`config.mk`:
```
export PLATFORM = ihp-sg13g2
export DESIGN_NAME = jtag_ir_dr_path
export DESIGN_NICKNAME = d
export VERILOG_FILES = /design/src/rtl/jtag_ir_dr_path.sv
export SDC_FILE = /design/constraint.sdc
export NUM_CORES = 1
export LEC_CHECK = 0
export ABC_AREA = 1
export CORE_MARGIN = 20
export CORE_UTILIZATION = 35
export DETAILED_ROUTE_END_ITERATION = 7
export DONT_BUFFER_PORTS = 1
export SLEW_MARGIN = 40
export SYNTH_ARGS = -nofsm -noshare
export SYNTH_HDL_FRONTEND = slang
export SYNTH_SLANG_ARGS = --single-unit
```
`constraint.sdc`:
```
create_clock -name TCK -period 3.3 [get_ports TCK]
set_clock_uncertainty 0.15 [all_clocks]
set_input_delay 0.66 -clock TCK [delete_from_list [all_inputs] [get_ports TCK]]
set_output_delay 0.66 -clock TCK [all_outputs]
set_load 0.005 [all_outputs]
```
`src/rtl/jtag_ir_dr_path.sv`:
```
// IEEE 1149.1 IR/DR scan datapath driven by the TAP controller state code.
// Capture/shift happen on posedge TCK; update and TDO launch happen on negedge TCK.
module jtag_ir_dr_path #(
  parameter int                  IR_WIDTH     = 4,
  parameter int                  UDR_WIDTH    = 8,
  parameter logic [31:0]         IDCODE_VALUE = 32'h1A2B_3C4D,
  parameter logic [IR_WIDTH-1:0] OP_IDCODE    = 4'b0001,
  parameter logic [IR_WIDTH-1:0] OP_USERDR    = 4'b1000,
  parameter logic [IR_WIDTH-1:0] IR_CAPTURE   = 4'b0001
) (
  input  logic                 TCK,
  input  logic                 TRST,
  input  logic                 TDI,
  input  logic [3:0]           tap_state,
  input  logic [UDR_WIDTH-1:0] udr_capture_in,
  output logic                 TDO,
  output logic                 tdo_en,
  output logic [IR_WIDTH-1:0]  ir_out,
  output logic [UDR_WIDTH-1:0] udr_out,
  output logic                 udr_update
);

  typedef enum logic [3:0] {
    S_TLR, S_RTI, S_SELDR, S_CAPDR, S_SHDR, S_EX1DR, S_PAUSEDR, S_EX2DR,
    S_UPDDR, S_SELIR, S_CAPIR, S_SHIR, S_EX1IR, S_PAUSEIR, S_EX2IR, S_UPDIR
  } tap_state_e;

  tap_state_e st;
  assign st = tap_state_e'(tap_state);

  logic [IR_WIDTH-1:0]  ir_sr_q, ir_sr_d;
  logic                 byp_q, byp_d;
  logic [31:0]          id_sr_q, id_sr_d;
  logic [UDR_WIDTH-1:0] udr_sr_q, udr_sr_d;
  logic [IR_WIDTH-1:0]  ir_out_q, ir_out_d;
  logic [UDR_WIDTH-1:0] udr_out_q, udr_out_d;
  logic                 udr_update_q, udr_update_d;
  logic                 tdo_q, tdo_d;
  logic                 tdo_en_q, tdo_en_d;

  // Any opcode other than IDCODE/USERDR (including all-ones) falls back to BYPASS.
  logic sel_id, sel_udr, dr_lsb;
  assign sel_id  = (ir_out_q == OP_IDCODE);
  assign sel_udr = (ir_out_q == OP_USERDR);
  assign dr_lsb  = sel_id ? id_sr_q[0] : (sel_udr ? udr_sr_q[0] : byp_q);

  always_comb begin
    ir_sr_d  = ir_sr_q;
    byp_d    = byp_q;
    id_sr_d  = id_sr_q;
    udr_sr_d = udr_sr_q;
    case (st)
      S_CAPIR: ir_sr_d = IR_CAPTURE;
      S_SHIR:  ir_sr_d = {TDI, ir_sr_q[IR_WIDTH-1:1]};
      S_CAPDR: begin
        if (sel_id)       id_sr_d  = IDCODE_VALUE;
        else if (sel_udr) udr_sr_d = udr_capture_in;
        else              byp_d    = 1'b0;
      end
      S_SHDR: begin
        if (sel_id)       id_sr_d  = {TDI, id_sr_q[31:1]};
        else if (sel_udr) udr_sr_d = {TDI, udr_sr_q[UDR_WIDTH-1:1]};
        else              byp_d    = TDI;
      end
      default: ;
    endcase
  end

  always_ff @(posedge TCK or posedge TRST) begin
    if (TRST) begin
      ir_sr_q  <= '0;
      byp_q    <= 1'b0;
      id_sr_q  <= '0;
      udr_sr_q <= '0;
    end else begin
      ir_sr_q  <= ir_sr_d;
      byp_q    <= byp_d;
      id_sr_q  <= id_sr_d;
      udr_sr_q <= udr_sr_d;
    end
  end

  always_comb begin
    ir_out_d     = ir_out_q;
    udr_out_d    = udr_out_q;
    udr_update_d = 1'b0;
    tdo_d        = 1'b0;
    tdo_en_d     = 1'b0;
    case (st)
      S_TLR:   ir_out_d = OP_IDCODE;
      S_UPDIR: ir_out_d = ir_sr_q;
      S_UPDDR: begin
        if (sel_udr) begin
          udr_out_d    = udr_sr_q;
          udr_update_d = 1'b1;
        end
      end
      S_SHIR: begin
        tdo_en_d = 1'b1;
        tdo_d    = ir_sr_q[0];
      end
      S_SHDR: begin
        tdo_en_d = 1'b1;
        tdo_d    = dr_lsb;
      end
      default: ;
    endcase
  end

  // Negedge launch keeps TDO stable around the controller's posedge sampling.
  always_ff @(negedge TCK or posedge TRST) begin
    if (TRST) begin
      ir_out_q     <= OP_IDCODE;
      udr_out_q    <= '0;
      udr_update_q <= 1'b0;
      tdo_q        <= 1'b0;
      tdo_en_q     <= 1'b0;
    end else begin
      ir_out_q     <= ir_out_d;
      udr_out_q    <= udr_out_d;
      udr_update_q <= udr_update_d;
      tdo_q        <= tdo_d;
      tdo_en_q     <= tdo_en_d;
    end
  end

  assign TDO        = tdo_q;
  assign tdo_en     = tdo_en_q;
  assign ir_out     = ir_out_q;
  assign udr_out    = udr_out_q;
  assign udr_update = udr_update_q;

endmodule

```
Word-level counts from Yosys, hierarchy flattened
Cells that the tools add are included.

word-level totals
  register bits after elaboration = 60
  output and inout port bits = 15
  word-level logic and storage cells = 55

operators by class
  equal/unequal tests = 16
  multiplexer cells = 21
  reduce and logical (&&, ||, !) cells = 9

operators with widths
  kind                                                                    count
  32-bit two-way mux                                                      2
  32-bit case mux with 2 select lines                                     1
  8-bit two-way mux                                                       4
  4-bit equality test (second input constant)                             5
  2-bit != test (second input constant)                                   8
  4-bit case mux with 2 select lines                                      2
  8-bit case mux with 2 select lines                                      1
  5-bit AND reduction                                                     2
  1-bit two-way mux                                                       9
  2-bit nonzero test                                                      3
  4-bit by 1-bit equality test with 1-bit output (second input constant)  1
  4-bit by 2-bit equality test with 1-bit output (second input constant)  1
  4-bit by 3-bit equality test with 1-bit output (second input constant)  1
  4-bit logical NOT                                                       1
  1-bit case mux with 2 select lines                                      2
  3-bit AND reduction                                                     1
  2-bit AND reduction                                                     1
  2-bit OR reduction                                                      1

Depth between registers and ports, before layout
Gate-level depths: netlist of run 1.

  depth in word-level cells = 4
  gate-level depth with buffers = 8

==> results.txt, run 1 <==
Root Driver - buf_4
post-synthesis simple-gate area fraction - 16.41%
final setup violation count - 0
Setup CP Type - reg -> out
core area - 12630 µm²
Synth Register Bits - 60
vias per cell - 5.535
diodes inserted - 0
Required @ worst endpoint - 2.49 ns
routed wire length - 7.305 mm
Clock Path Buffers - 2
CP peak stage delay - 0.19 ns
clock transition at the registers of the reported paths - 0.03 ns
Fillers - 771
initial antenna violation count - 0
syn_area_per_cell - 16.41 µm²
drt first pass iters - 4
number of remaining DRC errors - 0
vias in the first global route - 2040
Clk Latency, worst-skew pair - 0.32 ns
CTS tree - built
Resize count post-CTS - 0
Max VDD drop - 5320 µV
Combinational Power Share - 9.1%
Final Hold Viols - 0
postcts setup bufs - 0
reg2reg start - ir_out[1]
total negative slack - 0 ns
Synth cell types - 18
data arrival time of the worst path - 2.22 ns
GRT Metal3 Usage - 7.147%
Int Pwr - 1.699 mW
DPL Wire Length - 5.603 mm
sequential share of power - 61.3%
Hold Crit Depth - 2
crit-path leading delay family - flip-flops
grt ovf - 0
worst rel slew slack - 91.07%
Die Ht - 155.6 µm
worst hold endpoint - id_sr_q[6]
final instance area - 5300 µm²
max-fanout violation count - 1
post-synthesis compound-gate area fraction - 11.66%
number of clock sinks - 60
post-synthesis xor/xnor area fraction - 0%
capturing point of the worst reg2reg path - id_sr_q[16]
grt Metal2 use - 11.46%
post-synthesis net count - 300
# IOs - 30
YS warnings - 1
Max Cap Viol - 0
mux cell area share after synthesis - 0%
Top Usage Layer GRT - Metal2
r2r setup slk - 0.40 ns
crit-path cells - inv_1
slowest CP cell - dfrbpq_1
Worst Hold Launch - id_sr_q[7]
DP Area - 4788 µm²
Tapcell Cnt - 0
Switch Pwr - 0.3918 mW
placer's final routability congestion estimate - 0.4563
Die W - 155.6 µm
routed vias - 1882
Worst Setup SP - ir_out[0]
share of layout cells above drive strength 1 - 9.706%
Initial Util - 37.04%
Mapped Cells - 285
share of the synthesized area in the top cell type - 62.85%
status - complete, but fails checks
count leader, synth - nand2_1
Critical Path Sink Type - primary output
GR Layer Usage Metal4 - 0%
RSZ-0062 raised after global routing - false
IO buf count - 0
actual slew at the worst max-slew pin - 0.2239 ns
DR WL/cell - 21.49 µm
# hold bufs at CTS - 0
largest family of logic cells by synthesized area - simple AND/OR/NAND/NOR gates
NumNets Final - 350
ys flop type - dfrbpq_1
H-tree levels - 4
antenna viol nets, final - 0
Pleak - 483.3 nW
Clock power frac - 29.6%
sw frac - 18.74%
DIE AREA - 24210 µm²
worst hold path class - reg -> reg
max-slew violation count - 0
global-route wire length before repair - 12.15 mm
commonest cells in the netlist - nand2_1 (79), dfrbpq_1 (60), inv_1 (58)
TritonCTS buffer count - 17
worst-path maximum fanout - 3
crit path launch type - register
placement row count - 29
Synth area leaders - dfrbpq_1 (63%), nand2_1 (12%), o21ai_1 (7.8%), inv_1 (6.8%), a22oi_1 (3.7%)
register area share after synthesis - 62.85%
failing checks - fanout limit
area grow syn2layout - 13.30%
WP buf/inv - 1
area leader, netlist - dfrbpq_1
synthesized area - 4678 µm²
gr usage total - 4.523%
FF-to-FF path depth - 7
pwr dens - 394.6 nW/µm²
Initial DRC Count - 88
largest net degree at the start of global routing - 17
power groups by stage:
stage	clock network, mW	registers [mW]	logic (mW)
global placement	0.0206	1.29	0.185
finish	0.618	1.28	0.191
CTS	0.631	1.28	0.195
floorplan	0.0206	1.28	0.150
global route	0.673	1.29	0.226
detailed placement	0.0206	1.29	0.193
layout by cell type (no fill, tap or decap), types with 3 or more instances in the layout:
master,n
a22oi_1,16
dfrbpq_1,60
buf_1,25
nor2_1,4
nand3_1,3
buf_8,16
nand2_2,5
nor2_2,4
inv_1,75
inv_2,3
o21ai_1,40
nand2_1,79
worst max path at each step:
stage | endpoint | depth (start not counted)
after floorplan | TDO | 1
after global placement | udr_out[4] | 5
after detailed placement | udr_out[5] | 5
after CTS | ir_out[0] | 1
after global routing | ir_out[0] | 1
final | ir_out[0] | 1
metal layers:
metal	part of all wire [%]	routed length [µm]
Metal2	57	4170
Metal3	42	3069
Metal4	0.89	65
Metal5	0	0
sequential cells by signal (all words and copies together) (netlist names):
register,count
byp_q,1
udr_update,1
TDO,1
id_sr_q,32
udr_sr_q,8
ir_out,4
tdo_en,1
udr_out,8
ir_sr_q,4
metrics by stage:
stage	util (%)	worst slack [ns]	hold WS, ns	power [mW]	instances
2_1_floorplan	-	0.1141	0.1179	1.449	285
3_3_place_gp	37.92	0.1359	0.1299	1.493	302
3_5_place_dp	37.92	0.1260	0.1324	1.505	302
4_1_cts	41.97	0.2489	0.1420	2.109	340
5_1_grt	41.97	0.2037	0.1584	2.192	340
6_report	41.97	0.2675	0.1398	2.091	340
final cells by class:
class	instances	area (µm²)	share of cell area, %
timing repair buffer	25	192.3	3.629
clock inverter	19	103.4	1.951
multi-input combinational	156	1314	24.79
inverter	60	337.5	6.368
clock buffer	20	413.7	7.806
sequential	60	2939	55.46
cells by family after synthesis:
family | count (synthesis)
AND/OR/NAND/NOR | 99
flip-flops | 60
AO/OA/AOI/OAI | 57
buffers and inverters | 69
Note: power is estimated with default switching activity, not from simulation.
==> run 2, diff against run 1 <==
Clock period 3.3 ns to 3.4 ns, I/O delays scaled along.
==> results.txt, run 2 (synthesis results as in run 1) <==
Clock Path Buffers - 2 (unchanged)
sw frac - 18.97% (+0.23 points)
postcts setup bufs - 0 (unchanged)
drt first pass iters - 4 (unchanged)
max-fanout violation count - 1 (unchanged)
NumNets Final - 348 (-0.57%)
DIE AREA - 24210 µm² (unchanged)
Tapcell Cnt - 0 (unchanged)
IO buf count - 0 (unchanged)
TritonCTS buffer count - 17 (unchanged)
highest metal used - Metal4
total negative slack - 0 ns (unchanged)
gr usage total - 4.515% (-0.0083 points)
Initial Util - 37.04% (unchanged)
Final Hold Viols - 0 (unchanged)
FF-to-FF path depth - 6 (-1)
H-tree levels - 4 (unchanged)
crit path launch type - register
data arrival time of the worst path - 2.27 ns (+0.05 ns)
CP peak stage delay - 0.19 ns (about the same)
sequential share of power - 61.1% (-0.2 points)
worst-path maximum fanout - 3 (unchanged)
share of layout cells above drive strength 1 - 9.172% (-0.53 points)
failing checks - fanout limit
Critical Path Stages - 1 (unchanged)
Layout Cells excl Fill - 338 (-0.59%)
Resize count post-CTS - 0 (unchanged)
reg2reg start - ir_out[1]
max FFs per register - 32 (unchanged)
Die Ht - 155.6 µm (unchanged)
placement row count - 29 (unchanged)
Max Cap Viol - 0 (unchanged)
largest register by flop count - id_sr_q
vias per cell - 5.450 (-1.5%)
Int Pwr - 1.648 mW (-3.0%)
placer's final routability congestion estimate - 0.4563 (unchanged)
clock transition at the registers of the reported paths - 0.03 ns (about the same)
Combinational Power Share - 9.2% (about the same)
status - complete, but fails checks
area grow syn2layout - 12.92%
routed wire length - 7.438 mm (+1.8%)
Worst Hold Launch - id_sr_q[1]
r2r setup slk - 0.41 ns (about the same)
Initial DRC Count - 88 (unchanged)
WP buf/inv - 1 (unchanged)
Hold Crit Depth - 2 (unchanged)
Pleak - 484.5 nW (+0.26%)
Metal2 wire length - 4.228 mm (+1.4%)
worst hold path class - reg -> reg
commonest non-fill, non-tap cells in the layout - nand2_1 (79), inv_1 (75), dfrbpq_1 (60), o21ai_1 (40), buf_1 (25)
# hold bufs at CTS - 0 (unchanged)
number of remaining DRC errors - 0 (unchanged)
Switch Pwr - 0.3860 mW (-1.5%)
initial antenna violation count - 0 (unchanged)
Metal4 routed WL - 76 µm (+17%)
Critical Path Sink Type - primary output
dpl cells - 300 (-0.66%)
Die W - 155.6 µm (unchanged)
crit-path leading delay family - flip-flops
Setup CP Type - reg -> out
actual slew at the worst max-slew pin - 0.2346 ns (+0.01072 ns)
worst hold endpoint - id_sr_q[1]
commonest non-fill, non-tap cell in the layout - nand2_1
slowest CP cell - dfrbpq_1
antenna viol nets, final - 0 (unchanged)
largest net degree at the start of global routing - 17 (unchanged)
Max VDD drop - 6734 µV (+27%)
global-route wire length before repair - 11.97 mm (-1.5%)
CTS tree - built
crit-path cells - inv_1
capturing point of the worst reg2reg path - id_sr_q[21]
Required @ worst endpoint - 2.57 ns (+0.08 ns)
grt ovf - 0 (unchanged)
routed vias - 1842 (-2.1%)
number of clock sinks - 60 (unchanged)
final setup violation count - 0 (unchanged)
Root Driver - buf_4
core area - 12630 µm² (unchanged)
pwr dens - 385.3 nW/µm² (-2.4%)
RSZ-0062 raised after global routing - false
worst rel slew slack - 90.64% (-0.43 points)
Worst Setup SP - ir_out[0]
DR WL/cell - 22.01 µm (+2.4%)
# IOs - 30 (unchanged)
max-slew violation count - 0 (unchanged)
Metal3 wire length - 3.133 mm (+2.1%)
Clock power frac - 29.7% (about the same)
vias in the first global route - 1947 (-4.6%)
DPL Wire Length - 5.531 mm (-1.3%)
Clk Latency, worst-skew pair - 0.33 ns (about the same)
diodes inserted - 0 (unchanged)
total power draw - 2.035 mW (-2.7%)
==> run 2: metal layers <==
layer	vias up	track usage [%]
Metal5	-	0
Metal4	0	0
Metal3	17	7.016
Metal2	792	11.60
Metal1	1033	-
==> run 2: power groups by stage <==
stage	clock (mW)	combinational, mW	sequential, mW
5_1_grt	0.656	0.219	1.25
3_3_place_gp	0.0200	0.179	1.25
2_1_floorplan	0.0200	0.146	1.24
3_5_place_dp	0.0200	0.186	1.25
4_1_cts	0.617	0.190	1.24
6_report	0.604	0.188	1.24
==> run 2: area by class of cell <==
type / instances / area [µm²]
Sequential cell: 60 / 2939
Clock inverter: 19 / 103.4
Timing Repair Buffer: 23 / 174.2
Multi-Input combinational cell: 156 / 1314
Fill cell: 777 / 7347
Inverter: 60 / 337.5
Clock buffer: 20 / 413.7
==> run 2: metrics by stage <==
step | area [µm²] | worst slack [ns] | utilization [%] | hold WS (ns)
2_1_floorplan | 4679 | 0.1441 | - | 0.1179
3_3_place_gp | 4770 | 0.1508 | 37.77 | 0.1298
3_5_place_dp | 4770 | 0.1377 | 37.77 | 0.1334
4_1_cts | 5282 | 0.2687 | 41.82 | 0.1436
5_1_grt | 5282 | 0.2197 | 41.82 | 0.1536
6_report | 5282 | 0.2955 | 41.82 | 0.1376
==> run 2: worst max-delay path by stage <==
stage	end	slack [ns]
after global placement	udr_out[6]	0.15
after detailed placement	udr_out[0]	0.14
after floorplan	TDO	0.14
after global routing	ir_out[0]	0.22
final	ir_out[0]	0.30
after CTS	ir_out[0]	0.27
==> run 3, diff against run 2 <==
Settings changed: CORE_UTILIZATION 35 to 40, CTS_CLUSTER_SIZE from default to 6.
==> results.txt, run 3 (synthesis results as in run 1) <==
DP Area - 4765 µm² (-0.11%)
Tapcell Cnt - 0 (unchanged)
H-tree levels - 4 (unchanged)
largest net degree at the start of global routing - 17 (unchanged)
vias per cell - 5.510 (+1.1%)
Die Ht - 148.1 µm (-4.8%)
share of layout cells above drive strength 1 - 9.496% (+0.32 points)
Required @ worst endpoint - 2.57 ns (about the same)
DPL Wire Length - 5.447 mm (-1.5%)
gr usage total - 4.839% (+0.32 points)
Top Usage Layer GRT - Metal2
postcts setup bufs - 0 (unchanged)
Clock Path Buffers - 2 (unchanged)
Final Hold Viols - 0 (unchanged)
placement row count - 27 (-6.9%)
Fillers - 649 (-16%)
Critical Path Sink Type - primary output
total power draw - 2.037 mW (+0.12%)
worst hold path class - reg -> reg
routed wire length - 7.222 mm (-2.9%)
Initial DRC Count - 87 (-1.1%)
grt Metal2 use - 11.28% (-0.31 points)
GRT Metal3 Usage - 8.396% (+1.4 points)
worst rel slew slack - 89.30% (-1.3 points)
Seq. cell area - 2939 µm² (unchanged)
DIE AREA - 21940 µm² (-9.4%)
Max VDD drop - 4693 µV (-30%)
Initial Util - 42.63% (+5.6 points)
global-route wire length before repair - 11.67 mm (-2.5%)
Die W - 148.1 µm (-4.8%)
antenna viol nets, final - 0 (unchanged)
worst-path maximum fanout - 3 (unchanged)
clock transition at the registers of the reported paths - 0.03 ns (about the same)
RSZ-0062 raised after global routing - false
number of remaining DRC errors - 0 (unchanged)
WP buf/inv - 1 (unchanged)
data arrival time of the worst path - 2.29 ns (+0.02 ns)
area grow syn2layout - 12.80%
crit-path leading delay family - flip-flops
dpl ws - 0.1909 ns (+0.05321 ns)
Setup CP Type - reg -> out
status - complete, but fails checks
core area - 10970 µm² (-13%)
IO buf count - 0 (unchanged)
vias in the first global route - 2001 (+2.8%)
pwr dens - 386.1 nW/µm² (+0.22%)
Resize count post-CTS - 0 (unchanged)
# hold bufs at CTS - 0 (unchanged)
commonest non-fill, non-tap cell in the layout - nand2_1
CTS tree - built
CP peak stage delay - 0.20 ns (about the same)
failing checks - fanout limit
crit path launch type - register
NumNets Final - 347 (-0.29%)
r2r setup slk - 0.54 ns (+0.13 ns)
Pleak - 380.1 nW (-22%)
Clk Latency, worst-skew pair - 0.33 ns (about the same)
max-slew violation count - 0 (unchanged)
final instance area - 5276 µm² (-0.10%)
slowest CP cell - dfrbpq_1
largest register by flop count - id_sr_q
Layout Cells excl Fill - 337 (-0.30%)
area of the multi-input gates - 1314 µm² (unchanged)
Root Driver - buf_4
max FFs per register - 32 (unchanged)
initial antenna violation count - 0 (unchanged)
dpl cells - 299 (-0.33%)
Max Cap Viol - 0 (unchanged)
grt ovf - 0 (unchanged)
final setup violation count - 0 (unchanged)
drt first pass iters - 4 (unchanged)
TritonCTS buffer count - 17 (unchanged)
DR WL/cell - 21.43 µm (-2.6%)
max-fanout violation count - 1 (unchanged)
total negative slack - 0 ns (unchanged)
diodes inserted - 0 (unchanged)
commonest non-fill, non-tap cells in the layout - nand2_1 (79), inv_1 (75), dfrbpq_1 (60), o21ai_1 (40), buf_1 (23)
GR Layer Usage Metal4 - 0% (unchanged)
routed vias - 1857 (+0.81%)
setup slack after layout - 0.2825 ns (-0.01301 ns)
placer's final routability congestion estimate - 0.4740 (+3.9%)
number of clock sinks - 60 (unchanged)
actual slew at the worst max-slew pin - 0.2684 ns (+0.03377 ns)
crit-path cells - inv_1
# IOs - 30 (unchanged)
==> run 3: changes by cell type in the layout (fill, tap and decap cells not counted) <==
cell / before / now
buf_1: 25 / 23
buf_2: 0 / 1
==> run 3: final cells by class <==
type                    instances  area share, %
flip-flops and latches         60          55.71
clock inverters                19          1.960
clock buffers                  20          7.840
repair buffers                 22          3.198
multi-input cells             156          24.90
inverters                      60          6.396
==> run 3: stage by stage <==
step | util, % | hold WS, ns
global placement | 43.42 | 0.1294
detailed placement | 43.42 | 0.1339
floorplan | - | 0.1179
finish | 48.08 | 0.1375
CTS | 48.08 | 0.1433
global route | 48.08 | 0.1543
==> run 3: per-layer routing <==
layer   part of all wire, %  wire length (µm)  up-vias
Metal5                0.014                 1        -
Metal1                    -                 -     1034
Metal2                   52              3758      807
Metal3                   47              3391       14
Metal4                 0.98                71        2
==> run 3: where the power goes <==
group / internal [mW] / switching (mW)
registers: 1.20 / 0.0472
clock network: 0.381 / 0.228
logic: 0.0700 / 0.114
==> run 3: worst paths after layout <==
kind,end,cells after the start,startpoint
max,ir_out[0],1,ir_out[0]
min,id_sr_q[31],2,id_sr_q[31]
max reg2reg,id_sr_q[24],6,ir_out[1]
min reg2reg,id_sr_q[31],2,id_sr_q[31]
max in group asynchronous,ir_out[3],2,TRST
min in group asynchronous,udr_sr_q[1],2,TRST
